### config.mk
export PLATFORM = asap7
export DESIGN_NAME = data_mem_arbiter
export DESIGN_NICKNAME = d
export VERILOG_FILES = /design/src/rtl/data_mem_arb_pkg.sv /design/src/rtl/data_mem_align_chk.sv /design/src/rtl/data_mem_arbiter.sv
export SDC_FILE = /design/constraint.sdc
export NUM_CORES = 1
export LEC_CHECK = 0
export ABC_AREA = 1
export BUFFER_PORTS_ARGS = -buffer_cell BUFx4_ASAP7_75t_R
export CAP_MARGIN = 30
export CORE_UTILIZATION = 55
export CORNER = BC
export CTS_BUF_LIST = BUFx4_ASAP7_75t_R
export DETAILED_ROUTE_END_ITERATION = 8
export PLACE_DENSITY = 0.87
export SETUP_SLACK_MARGIN = 20.0
export SLEW_MARGIN = 20
export SYNTH_ARGS = -nofsm -noshare
export SYNTH_HDL_FRONTEND = slang
export SYNTH_SLANG_ARGS = --single-unit
### constraint.sdc
# times in ps, capacitances in fF
create_clock -name clk -period 330 [get_ports clk]
set_input_delay 66 -clock clk [delete_from_list [all_inputs] [get_ports clk]]
set_output_delay 66 -clock clk [all_outputs]
set_load 2 [all_outputs]
### src/rtl/data_mem_arb_pkg.sv
// ============================================================================
//  Module   : data_mem_arb_pkg
//  Brief    : Shared types and constants for the data memory arbiter.
//  Revision : 1.0 - initial release
// ============================================================================
`default_nettype none

package data_mem_arb_pkg;

    typedef enum logic [1:0] {
        IDLE   = 2'd0,
        ACCESS = 2'd1,
        RESP   = 2'd2
    } arb_state_t;

    localparam logic [1:0] MEMSRC_BYTE = 2'b00;
    localparam logic [1:0] MEMSRC_HALF = 2'b01;
    localparam logic [1:0] MEMSRC_WORD = 2'b10;

    typedef struct packed {
        logic [31:0] addr;
        logic [31:0] wdata;
        logic        we;
        logic [2:0]  memsrc;
    } req_t;

    typedef logic req_id_t;

endpackage

`default_nettype wire

### src/rtl/data_mem_align_chk.sv
// ============================================================================
//  Module   : data_mem_align_chk
//  Brief    : Flags misaligned half/word accesses and the reserved size code.
//  Revision : 1.0 - initial release
// ============================================================================
`default_nettype none

module data_mem_align_chk
    import data_mem_arb_pkg::*;
(
    input  logic [1:0] addr_lo,
    input  logic [1:0] memsrc,
    output logic       misaligned
);

    always_comb begin
        misaligned = 1'b0;
        case (memsrc)
            MEMSRC_BYTE: misaligned = 1'b0;
            MEMSRC_HALF: misaligned = addr_lo[0];
            MEMSRC_WORD: misaligned = |addr_lo;
            default:     misaligned = 1'b1;
        endcase
    end

endmodule

`default_nettype wire

### src/rtl/data_mem_arbiter.sv
// ============================================================================
//  Module   : data_mem_arbiter
//  Brief    : Two-port fixed-priority arbiter with starvation guard in front of
//             a single-port data memory. Alignment checking is enabled by
//             defining DATA_MEM_ARB_ALIGN_CHECK_EN.
//  Revision : 1.0 - initial release
// ============================================================================
`default_nettype none

module data_mem_arbiter
    import data_mem_arb_pkg::*;
#(
    parameter int A_WIDTH      = 20,
    parameter int STARVE_LIMIT = 4
) (
    input  logic        clk,
    input  logic        rst,
    input  logic        req0_valid,
    output logic        req0_ready,
    input  logic [31:0] req0_addr,
    input  logic [31:0] req0_wdata,
    input  logic        req0_we,
    input  logic [2:0]  req0_memsrc,
    output logic        rsp0_valid,
    output logic [31:0] rsp0_rdata,
    output logic        rsp0_err,
    input  logic        req1_valid,
    output logic        req1_ready,
    input  logic [31:0] req1_addr,
    input  logic [31:0] req1_wdata,
    input  logic        req1_we,
    input  logic [2:0]  req1_memsrc,
    output logic        rsp1_valid,
    output logic [31:0] rsp1_rdata,
    output logic        rsp1_err,
    output logic [31:0] mem_A,
    output logic [31:0] mem_WD,
    output logic        mem_WE,
    output logic [2:0]  mem_MemSrc,
    input  logic [31:0] mem_RD
);

    localparam logic [3:0]  c_limit     = 4'(STARVE_LIMIT);
    localparam logic [31:0] c_addr_mask = 32'((64'd1 << A_WIDTH) - 64'd1);

    arb_state_t  r_state, w_next_state;
    req_t        r_req;
    req_id_t     r_id;
    logic [3:0]  r_starve_cnt;
    logic [1:0]  r_rsp_valid;
    logic [31:0] r_rsp0_rdata, r_rsp1_rdata;
    logic        r_rsp_err;

    logic        w_grant0, w_grant1, w_misaligned, w_active;
    req_t        w_req0, w_req1;

    assign w_req0 = {req0_addr, req0_wdata, req0_we, req0_memsrc};
    assign w_req1 = {req1_addr, req1_wdata, req1_we, req1_memsrc};

    // The loader wins a contested cycle only once the core has starved it.
    assign w_grant0 = (r_state == IDLE) && req0_valid &&
                      (!req1_valid || (r_starve_cnt != c_limit));
    assign w_grant1 = (r_state == IDLE) && req1_valid &&
                      (!req0_valid || (r_starve_cnt == c_limit));

`ifdef DATA_MEM_ARB_ALIGN_CHECK_EN
    data_mem_align_chk u_align_chk (
        .addr_lo    (r_req.addr[1:0]),
        .memsrc     (r_req.memsrc[1:0]),
        .misaligned (w_misaligned)
    );
`else
    assign w_misaligned = 1'b0;
`endif

    // Reset has priority over an in-flight access, so it gates the memory drive.
    assign w_active   = (r_state == ACCESS) && !w_misaligned && !rst;
    assign mem_A      = w_active ? (r_req.addr & c_addr_mask) : '0;
    assign mem_WD     = w_active ? r_req.wdata  : '0;
    assign mem_WE     = w_active && r_req.we;
    assign mem_MemSrc = w_active ? r_req.memsrc : '0;

    assign req0_ready = w_grant0 && !rst;
    assign req1_ready = w_grant1 && !rst;

    assign rsp0_valid = r_rsp_valid[0] && !rst;
    assign rsp1_valid = r_rsp_valid[1] && !rst;
    assign rsp0_err   = r_rsp_valid[0] && r_rsp_err && !rst;
    assign rsp1_err   = r_rsp_valid[1] && r_rsp_err && !rst;
    assign rsp0_rdata = rst ? '0 : r_rsp0_rdata;
    assign rsp1_rdata = rst ? '0 : r_rsp1_rdata;

    always_comb begin
        w_next_state = r_state;
        case (r_state)
            IDLE:    if (w_grant0 || w_grant1) w_next_state = ACCESS;
            ACCESS:  w_next_state = RESP;
            RESP:    w_next_state = IDLE;
            default: w_next_state = IDLE;
        endcase
    end

    always_ff @(posedge clk) begin
        if (rst) begin
            r_state      <= IDLE;
            r_req        <= '0;
            r_id         <= 1'b0;
            r_starve_cnt <= '0;
            r_rsp_valid  <= '0;
            r_rsp0_rdata <= '0;
            r_rsp1_rdata <= '0;
            r_rsp_err    <= 1'b0;
        end else begin
            r_state      <= w_next_state;
            r_rsp_valid  <= '0;
            r_rsp0_rdata <= '0;
            r_rsp1_rdata <= '0;
            r_rsp_err    <= 1'b0;
            if (w_grant1) begin
                r_req        <= w_req1;
                r_id         <= 1'b1;
                r_starve_cnt <= '0;
            end else if (w_grant0) begin
                r_req <= w_req0;
                r_id  <= 1'b0;
                if (!req1_valid)
                    r_starve_cnt <= '0;
                else if (r_starve_cnt != c_limit)
                    r_starve_cnt <= r_starve_cnt + 4'd1;
            end
            if (r_state == ACCESS) begin
                r_rsp_valid[r_id] <= 1'b1;
                r_rsp_err         <= w_misaligned;
                if (!r_id)
                    r_rsp0_rdata <= (r_req.we || w_misaligned) ? '0 : mem_RD;
                else
                    r_rsp1_rdata <= (r_req.we || w_misaligned) ? '0 : mem_RD;
            end
        end
    end

endmodule

`default_nettype wire

==> results of run 1 <==
==> cell usage after synthesis <==
master | n | area share, %
NAND3x1 | 1 | 0.16
NOR3x1 | 57 | 9.3
BUFx4f | 7 | 0.83
AND2x2 | 5 | 0.45
INVx2 | 2 | 0.12
BUFx2 | 50 | 3.7
NAND2x2 | 2 | 0.30
OAI21x1 | 118 | 14
AOI21x1 | 10 | 1.2
OR3x1 | 1 | 0.089
BUFx6f | 2 | 0.30
AND2x4 | 2 | 0.30
NAND2x1 | 64 | 5.7
TIELOx1 | 1 | 0.045
BUFx3 | 18 | 1.6
NOR2x1 | 183 | 16
INVx1 | 8 | 0.36
AO22x1 | 1 | 0.13
AND3x4 | 9 | 1.9
DFFHQNx1 | 129 | 38
AND3x1 | 55 | 4.9
==> power by group through the flow <==
stage	combinational (mW)	clock (mW)	sequential [mW]
CTS	0.318	0.442	0.667
detailed placement	0.317	0	0.690
floorplan	0.220	0	0.688
global route	0.331	0.459	0.668
global placement	0.313	0	0.689
finish	0.317	0.438	0.667
==> logic make-up (layout without fill, tap and decap cells) <==
group | count (synthesis) | count (layout) | synth area share [%]
simple gates | 379 | 379 | 39.4
compound gates | 129 | 129 | 15.3
flops | 129 | 129 | 38.3
buf+inv | 87 | 329 | 6.92
other cells | 1 | 14 | 0.0446
==> registers in the layout (all words and copies together), names as in the netlist <==
register / cells
r_id: 1
r_state: 2
r_rsp0_rdata: 32
r_starve_cnt: 4
r_rsp_valid: 2
r_req: 56
r_rsp1_rdata: 32
==> worst paths after layout <==
kind	startpoint	end	slack, ps	cells after the start
max	rst	req1_ready	40	5
min	mem_RD[15]	r_rsp1_rdata[15]	24	2
max reg2reg	r_state[1]	r_req[10]	108	7
min reg2reg	r_starve_cnt[3]	r_starve_cnt[3]	52	3
==> worst max-delay path, delay by kind of cell <==
family	cells	cell delay [ps]
buf+inv	4	115
simple gates	1	21
==> cell usage in the layout (no fill, tap or decap), types with 2 or more instances in the layout <==
cell / Yosys / final
OAI21x1: 118 / 118
AND3x1: 55 / 55
INVx6: 0 / 2
INVx3: 0 / 2
BUFx3: 18 / 7
NAND2x1: 64 / 64
BUFx6f: 2 / 7
BUFx4: 0 / 289
NOR3x1: 57 / 57
NOR2x1: 183 / 183
AOI21x1: 10 / 10
INVx1: 8 / 8
NAND2x2: 2 / 2
TIELOx1: 1 / 14
INVx2: 2 / 2
DFFHQNx1: 129 / 129
INVx5: 0 / 4
AND2x2: 5 / 5
AND3x4: 9 / 9
AND2x4: 2 / 2
CKINVDCx5p33: 0 / 3
==> metrics by stage <==
step	instance area [um2]	hold slack (ps)	util (%)	instances	power [mW]
6_report	130	24.4	73.7	1078	1.42
5_1_grt	130	20.7	73.7	1078	1.46
4_1_cts	130	22.9	73.7	1078	1.43
3_5_place_dp	125	51.4	71.3	1046	1.01
3_3_place_gp	125	50.8	71.1	1045	1.00
2_1_floorplan	98.8	48.9	-	738	0.908
==> layer usage <==
| metal | vias to the layer above | global-route usage [%] | part of all wire, % |
|---|---|---|---|
| M3 | 475 | 20.1 | 43 |
| M6 | 0 | 0 | 0 |
| M7 | - | 0 | 0 |
| M1 | 2821 | - | - |
| M5 | 0 | 5.16 | 8.0 |
| M2 | 3485 | 23.3 | 33 |
| M4 | 164 | 7.22 | 16 |
==> final cells by class <==
| class | instances | area (um2) | share of cell area [%] |
|---|---|---|---|
| Timing Repair Buffer | 287 | 30.0 | 23.2 |
| Clock inverter | 14 | 2.33 | 1.80 |
| Tie cell | 14 | 0.612 | 0.473 |
| Multi-Input combinational cell | 508 | 53.7 | 41.5 |
| Sequential cell | 129 | 37.6 | 29.0 |
| Inverter | 10 | 0.467 | 0.360 |
| Clock buffer | 18 | 1.84 | 1.42 |
| Tap cell | 98 | 2.86 | 2.21 |
==> impl_metrics.toml, run 1 <==
[route]
m3_length_um = 933
drc = 0
wirelength_um = 2150
vias_per_cell = 6.44
firstDrtPassIters = 4
wire_per_inst_um = 2.00
drtAntennaViolNets = 0
via_count = 6945
wl_m2_um = 710
drt_iter0_drc = 101
wl_m4_um = 334

[sta]
post-route-period-util_pct = 87.7
rsz0062_at_grt = "false"
hold_viol = 0
tightest_slew_ps = 148
slew_headroom_pct = 53.8
final.setup_skew_ps = 3.37
timing.final.crit_period_ps = 290
timing.setup.tns_ps = 0
slew_violations = 0
setup_slack_ps = 40.5
setup_violations = 0
clock.fmax_mhz = 3450

[run]
maxCapViolations = 0

[global_routing]
grt_first_pass_wirelength_um = 3340
grtUsageTotal_pct = 11.3
grt_max_degree = 66
first_global_vias = 6872
gr-total-overflow = 0

[critical_path]
crit_arrival_ps = 224
crit_path_cell_trace = "BUFx4 > BUFx6f > INVx1 > AND2x2 > BUFx4"
criticalPathCategory = "in2out"
worstSetupStartpointType = "input pin"
required_ps = 264
slowest_delay_ps = 34
endpoint_kind = "primary output"
critPathSlowestCell = "BUFx6f"
critical_path.most_common_cell = "BUFx4"
cp_max_fo = 54

[power_and_ir_drop]
peakVddDrop_mv = 3.87
clock_power_share_pct = 30.8
netSwitchingFraction_pct = 33.6
combPwrFrac_pct = 22.3
p_sw_mw = 0.478
p_int_mw = 0.944
powerDensity_nw_per_um2 = 11000
leakage_nw = 77.0
seq_power_share_pct = 46.9

[finish]
nets = 1139
area_growth_pct = 31.9
insertedDiodeCount = 0
nFillCells = 935
drive_gt1_share_pct = 34.7

[cts]
cts_buffers = 17
cts_root_buf = "BUFx4"
cts.path.max_buffers = 2
cts_setup_buffers = 0
clkTransAtPathRegs_ps = 20
clock_sinks = 129
htreeDepth = 4
worstSkewPairLatency_ps = 56
hold_buffers = 0
cts_tree = "built"
cts_resized = 0

[floorplan]
rows = 49
coreArea_um2 = 176
start_util_pct = 55.9
die_h_um = 15.4
die_w_um = 15.4
die_area_um2 = 236
pin_count = 310

[placed_design]
dp_hpwl_um = 1590
portBuffers = 271
pre_cts_slack_ps = 43.1
gp_congestion = 0.559

[synth]
syn_area_per_cell_um2 = 0.135
syn-instance-count = 725
synth_seq_cells = 129
syn_area_um2 = 98.2
ys_warn_count = 1
seq_area_frac_synth_pct = 38.3
yosysUniqueCellTypes = 21

[run_status]
outcome = "finished clean"

[hold_path]
min-delay-path-class = "in2reg"
Note: power is estimated with default switching activity, not from simulation.
==> inputs of run 2 (changes only) <==
- CORE_ASPECT_RATIO: default -> 1.1
==> run 2 against run 1 <==
- routed wire length rose by 1.5%
- hold slack got worse by 0.66 ps
- worst setup slack gained 0.89 ps
- clock power increased by 3%
==> impl_metrics.toml, run 2 (synthesis results as in run 1) <==
[floorplan]
pin_count = 310
die_w_um = 14.7
start_util_pct = 56.2
rows = 51
die_h_um = 16.0
coreArea_um2 = 175
die_area_um2 = 236

[route]
wire_per_inst_um = 2.02
drt_iter0_drc = 148
drtAntennaViolNets = 0
vias_per_cell = 6.53
drc = 0
wirelength_um = 2180
via_count = 7069
firstDrtPassIters = 3

[critical_path]
slowest_delay_ps = 43
crit_arrival_ps = 223
crit_path_cell_trace = "INVx1 > OR3x2 > BUFx3 > NOR2x1 > BUFx4"
endpoint_kind = "primary output"
r2r-start = "r_starve_cnt[3]"
required_ps = 264
reg2reg_depth = 7
endpoint = "mem_WD[3]"
path_buf_inv = 3
path_depth = 5
crit-reg2reg-capture = "r_req[10]"
criticalPathCategory = "reg2out"
cpLargestDelayFamily = "buffers and inverters"
rrSetupSlack_ps = 112
worstSetupStartpointType = "flip-flop"
startpoint = "r_state[1]"
critPathSlowestCell = "DFFHQNx1"
cp_max_fo = 16

[finish]
drive_gt1_share_pct = 34.8
final_cell_area_um2 = 129
nets = 1140
insertedDiodeCount = 0
reg_top3 = "r_req (56), r_rsp0_rdata (32), r_rsp1_rdata (32)"
layout_common_cells = "BUFx4, NOR2x1, DFFHQNx1, OAI21x1, NAND2x1"
regMostFlops = "r_req"
final_common_cell = "BUFx4"
utilization_pct = 74.1
largest_reg_flops = 56
area_growth_pct = 31.9

[power_and_ir_drop]
p_sw_mw = 0.491
powerDensity_nw_per_um2 = 11100
combPwrFrac_pct = 22.0
netSwitchingFraction_pct = 34.3
peakVddDrop_mv = 3.67
leakage_nw = 76.7
p_int_mw = 0.943
seq_power_share_pct = 46.5
total_power_mw = 1.43
clock_power_share_pct = 31.5

[sta]
clock.fmax_mhz = 3460
rsz0062_at_grt = "false"
tightest_slew_ps = 165
slew_violations = 0
hold_viol = 0
timing.setup.tns_ps = 0
post-route-period-util_pct = 87.5
slew_headroom_pct = 48.5
setup_violations = 0
timing.final.crit_period_ps = 289
final.setup_skew_ps = 3.30

[cts]
clkTransAtPathRegs_ps = 22
cts_tree = "built"
cts.path.max_buffers = 2
cts_buffers = 17
cts_setup_buffers = 0
worstSkewPairLatency_ps = 55
htreeDepth = 4
cts_resized = 0
hold_buffers = 0
clock_sinks = 129
cts_root_buf = "BUFx4"

[hold_path]
min-delay-path-class = "in2reg"

[run]
maxCapViolations = 0

[global_routing]
grt_max_degree = 67
grt_first_pass_wirelength_um = 3390
first_global_vias = 6825
grtUsageTotal_pct = 11.3
gr-total-overflow = 0

[placed_design]
portBuffers = 271
gp_congestion = 0.557
placed_cell_area_um2 = 125
dp_hpwl_um = 1640

[run_status]
outcome = "finished clean"
run 2: cell count changes in the layout (fill, tap and decap cells not counted), sizes merged:
cell,change
INV,+1
run 2: routing by layer:
layer,global-route usage (%),share of wire (%),wire [um],vias to the layer above
M7,0,0,0,-
M6,0,0,0,0
M5,6.19,8.4,184,0
M4,6.84,14,316,168
M3,20.9,45,987,460
M2,22.1,32,695,3618
M1,-,-,-,2823
run 2: worst min path at each step:
stage / start / to / slack [ps] / cells after the start
6_report: mem_RD[19] / r_rsp1_rdata[19] / 24 / 2
5_1_grt: mem_RD[18] / r_rsp1_rdata[18] / 21 / 2
2_1_floorplan: r_starve_cnt[1] / r_starve_cnt[1] / 49 / 3
3_5_place_dp: r_starve_cnt[1] / r_starve_cnt[1] / 51 / 3
3_3_place_gp: r_starve_cnt[1] / r_starve_cnt[1] / 51 / 3
4_1_cts: mem_RD[19] / r_rsp1_rdata[19] / 23 / 2
run 2: cell type report:
| type | instances | area [um2] |
|---|---|---|
| multi-input cells | 508 | 53.7 |
| fillers | 877 | 45.3 |
| flip-flops and latches | 129 | 37.6 |
| repair buffers | 288 | 29.7 |
| well taps | 102 | 2.97 |
| clock inverters | 15 | 2.58 |
| clock buffers | 17 | 1.74 |
| tie cells | 14 | 0.612 |
| inverters | 10 | 0.467 |
run 2: per-stage QoR:
stage	setup slack [ps]	std cells	hold WS (ps)
5_1_grt	30.8	1083	21.0
3_3_place_gp	61.6	1050	50.7
6_report	41.3	1083	23.8
4_1_cts	40.2	1082	22.6
3_5_place_dp	60.8	1050	51.1
2_1_floorplan	83.1	738	48.9
run 2: power by group through the flow:
stage	Combinational (mW)	Clock [mW]	Sequential (mW)
detailed placement	0.313	0	0.690
floorplan	0.220	0	0.688
global route	0.329	0.476	0.668
global placement	0.311	0	0.690
CTS	0.314	0.457	0.667
finish	0.316	0.452	0.667
==> inputs of run 3 (changes only) <==
- ABC_AREA: 1 -> default
- CAP_MARGIN: 30 -> 5
- CORE_UTILIZATION: 55 -> 54
- SYNTH_HIERARCHICAL: default -> 1
- SYNTH_MINIMUM_KEEP_SIZE: default -> 0
==> run 3 against run 2 <==
- first-iteration DRC count up 91%
- register-to-register slack worse by 19 ps
- flip-flop and latch count unchanged
- synthesized area down 12%
- clock skew up 0.61 ps
- die area down 9.5%
- non-clock buffer count down 3
- sequential share of layout area up 3.7 points
- via count about the same
- clock power down 10%
- cell count down 7.0%
- clock-buffer cell count unchanged
==> impl_metrics.toml, run 3 <==
[finish]
layout_common_cells = "BUFx4, DFFHQNx1, AND3x1, NOR2x1, INVx1"
drive_gt1_share_pct = 42.0
nets = 1070
reg_top3 = "r_req (56), r_rsp0_rdata (32), r_rsp1_rdata (32)"
insertedDiodeCount = 0
multi_input_area_um2 = 38.4
regMostFlops = "r_req"
nFillCells = 724
utilization_pct = 73.9
area_growth_pct = 33.6
final_common_cell = "BUFx4"
register_area_um2 = 37.6
largest_reg_flops = 56

[floorplan]
pin_count = 310
die_h_um = 15.2
coreArea_um2 = 155
start_util_pct = 55.3
die_w_um = 14.0
rows = 48
die_area_um2 = 214

[synth]
ys_warn_count = 32
synth_seq_cells = 129
synth_top_area_cell = "DFFHQNx1"
syn_area_per_cell_um2 = 0.129
yosysUniqueCellTypes = 25
synth_area_leaders = "DFFHQNx1, AND3x1, AO221x1"
seq_area_frac_synth_pct = 43.8
syn-instance-count = 665
synth.most_common_cell = "DFFHQNx1"
syn_area_um2 = 85.9
async_flop_share_pct = 0
synth_common_cells = "DFFHQNx1, AND3x1, BUFx2"
synth_top_area_share_pct = 43.8
ys.flop_type = "DFFHQNx1"

[sta]
timing.final.crit_period_ps = 305
slew_violations = 0
clock.fmax_mhz = 3280
post-route-period-util_pct = 92.4
timing.setup.tns_ps = 0
holdWs_ps = 25.2
rsz0062_at_grt = "false"
slew_headroom_pct = 42.2
hold_viol = 0
setup_violations = 0
final.setup_skew_ps = 3.91
setup_slack_ps = 25.0
tightest_slew_ps = 185

[cts]
worstSkewPairLatency_ps = 54
hold_buffers = 0
cts_tree = "built"
cts_root_buf = "BUFx4"
htreeDepth = 4
cts_setup_buffers = 0
clkTransAtPathRegs_ps = 20
clock_sinks = 129
cts_resized = 0
cts_buffers = 17
cts.path.max_buffers = 2

[critical_path]
crit_arrival_ps = 239
slowest_delay_ps = 50
worstSetupStartpointType = "flip-flop"
crit_path_cell_trace = "AND3x1 > BUFx6f > AND2x2 > BUFx4"
cpLargestDelayFamily = "simple AND/OR/NAND/NOR gates"
cp_max_fo = 54
path_buf_inv = 2
criticalPathCategory = "reg2out"
endpoint_kind = "primary output"
critPathSlowestCell = "DFFHQNx1"
required_ps = 264

[global_routing]
grtUsageTotal_pct = 12.1
grt_max_degree = 71
first_global_vias = 6851
grt_first_pass_wirelength_um = 3290
gr-total-overflow = 0

[hold_path]
min-delay-path-class = "in2reg"

[run_status]
outcome = "finished clean"

[route]
drc = 0
wire_per_inst_um = 2.16
drtAntennaViolNets = 0
wirelength_um = 2170
via_count = 7066
firstDrtPassIters = 4
vias_per_cell = 7.02
drt_iter0_drc = 282

[placed_design]
gp_congestion = 0.562
portBuffers = 271
pre_cts_slack_ps = 60.2
dp_hpwl_um = 1600

[power_and_ir_drop]
total_power_mw = 1.31
powerDensity_nw_per_um2 = 11400
leakage_nw = 73.0
peakVddDrop_mv = 3.92

[run]
maxCapViolations = 0
-- run 3: cell families (layout without fill, tap and decap cells) --
kind of cell,after synthesis,after routing,share of synthesized area [%]
AND/OR/NAND/NOR,322,322,34.0
buffers and inverters,149,382,11.5
flip-flops,129,129,43.8
AO/OA/AOI/OAI,63,63,10.5
other,1,14,0.0509
XOR/XNOR,1,1,0.187
-- run 3: routing by layer --
layer	global-route usage, %	vias up	wire, um
M7	0	-	0
M6	0	0	0
M5	6.25	0	176
M4	7.83	173	352
M3	23.1	602	977
M2	22.7	3554	665
M1	-	2737	-
-- run 3: layout make-up --
cell class / instances / share of cell area (%)
multi-input cells: 386 / 33.4
flip-flops and latches: 129 / 32.8
repair buffers: 285 / 25.3
inverters: 65 / 2.49
well taps: 96 / 2.44
clock inverters: 15 / 1.55
clock buffers: 17 / 1.51
tie cells: 14 / 0.533
-- run 3: stage by stage --
step | area (um2) | cells
final | 115 | 1007
after global routing | 115 | 1007
after CTS | 115 | 1006
after detailed placement | 111 | 974
after global placement | 111 | 974
after floorplan | 86.5 | 678
-- run 3: worst paths after layout --
check | start | end | slack [ps] | cells past startpoint
worst max-delay path | r_state[1] | mem_WD[11] | 25 | 4
worst min-delay path | mem_RD[14] | r_rsp1_rdata[14] | 25 | 2
worst max register to register | r_state[0] | r_req[4] | 93 | 5
worst min register to register | r_req[12] | r_req[12] | 48 | 2
-- run 3: where the power goes --
group,switching [mW],total [mW],internal [mW]
clock network,0.254,0.407,0.153
registers,0.0119,0.650,0.638
logic,0.128,0.253,0.126
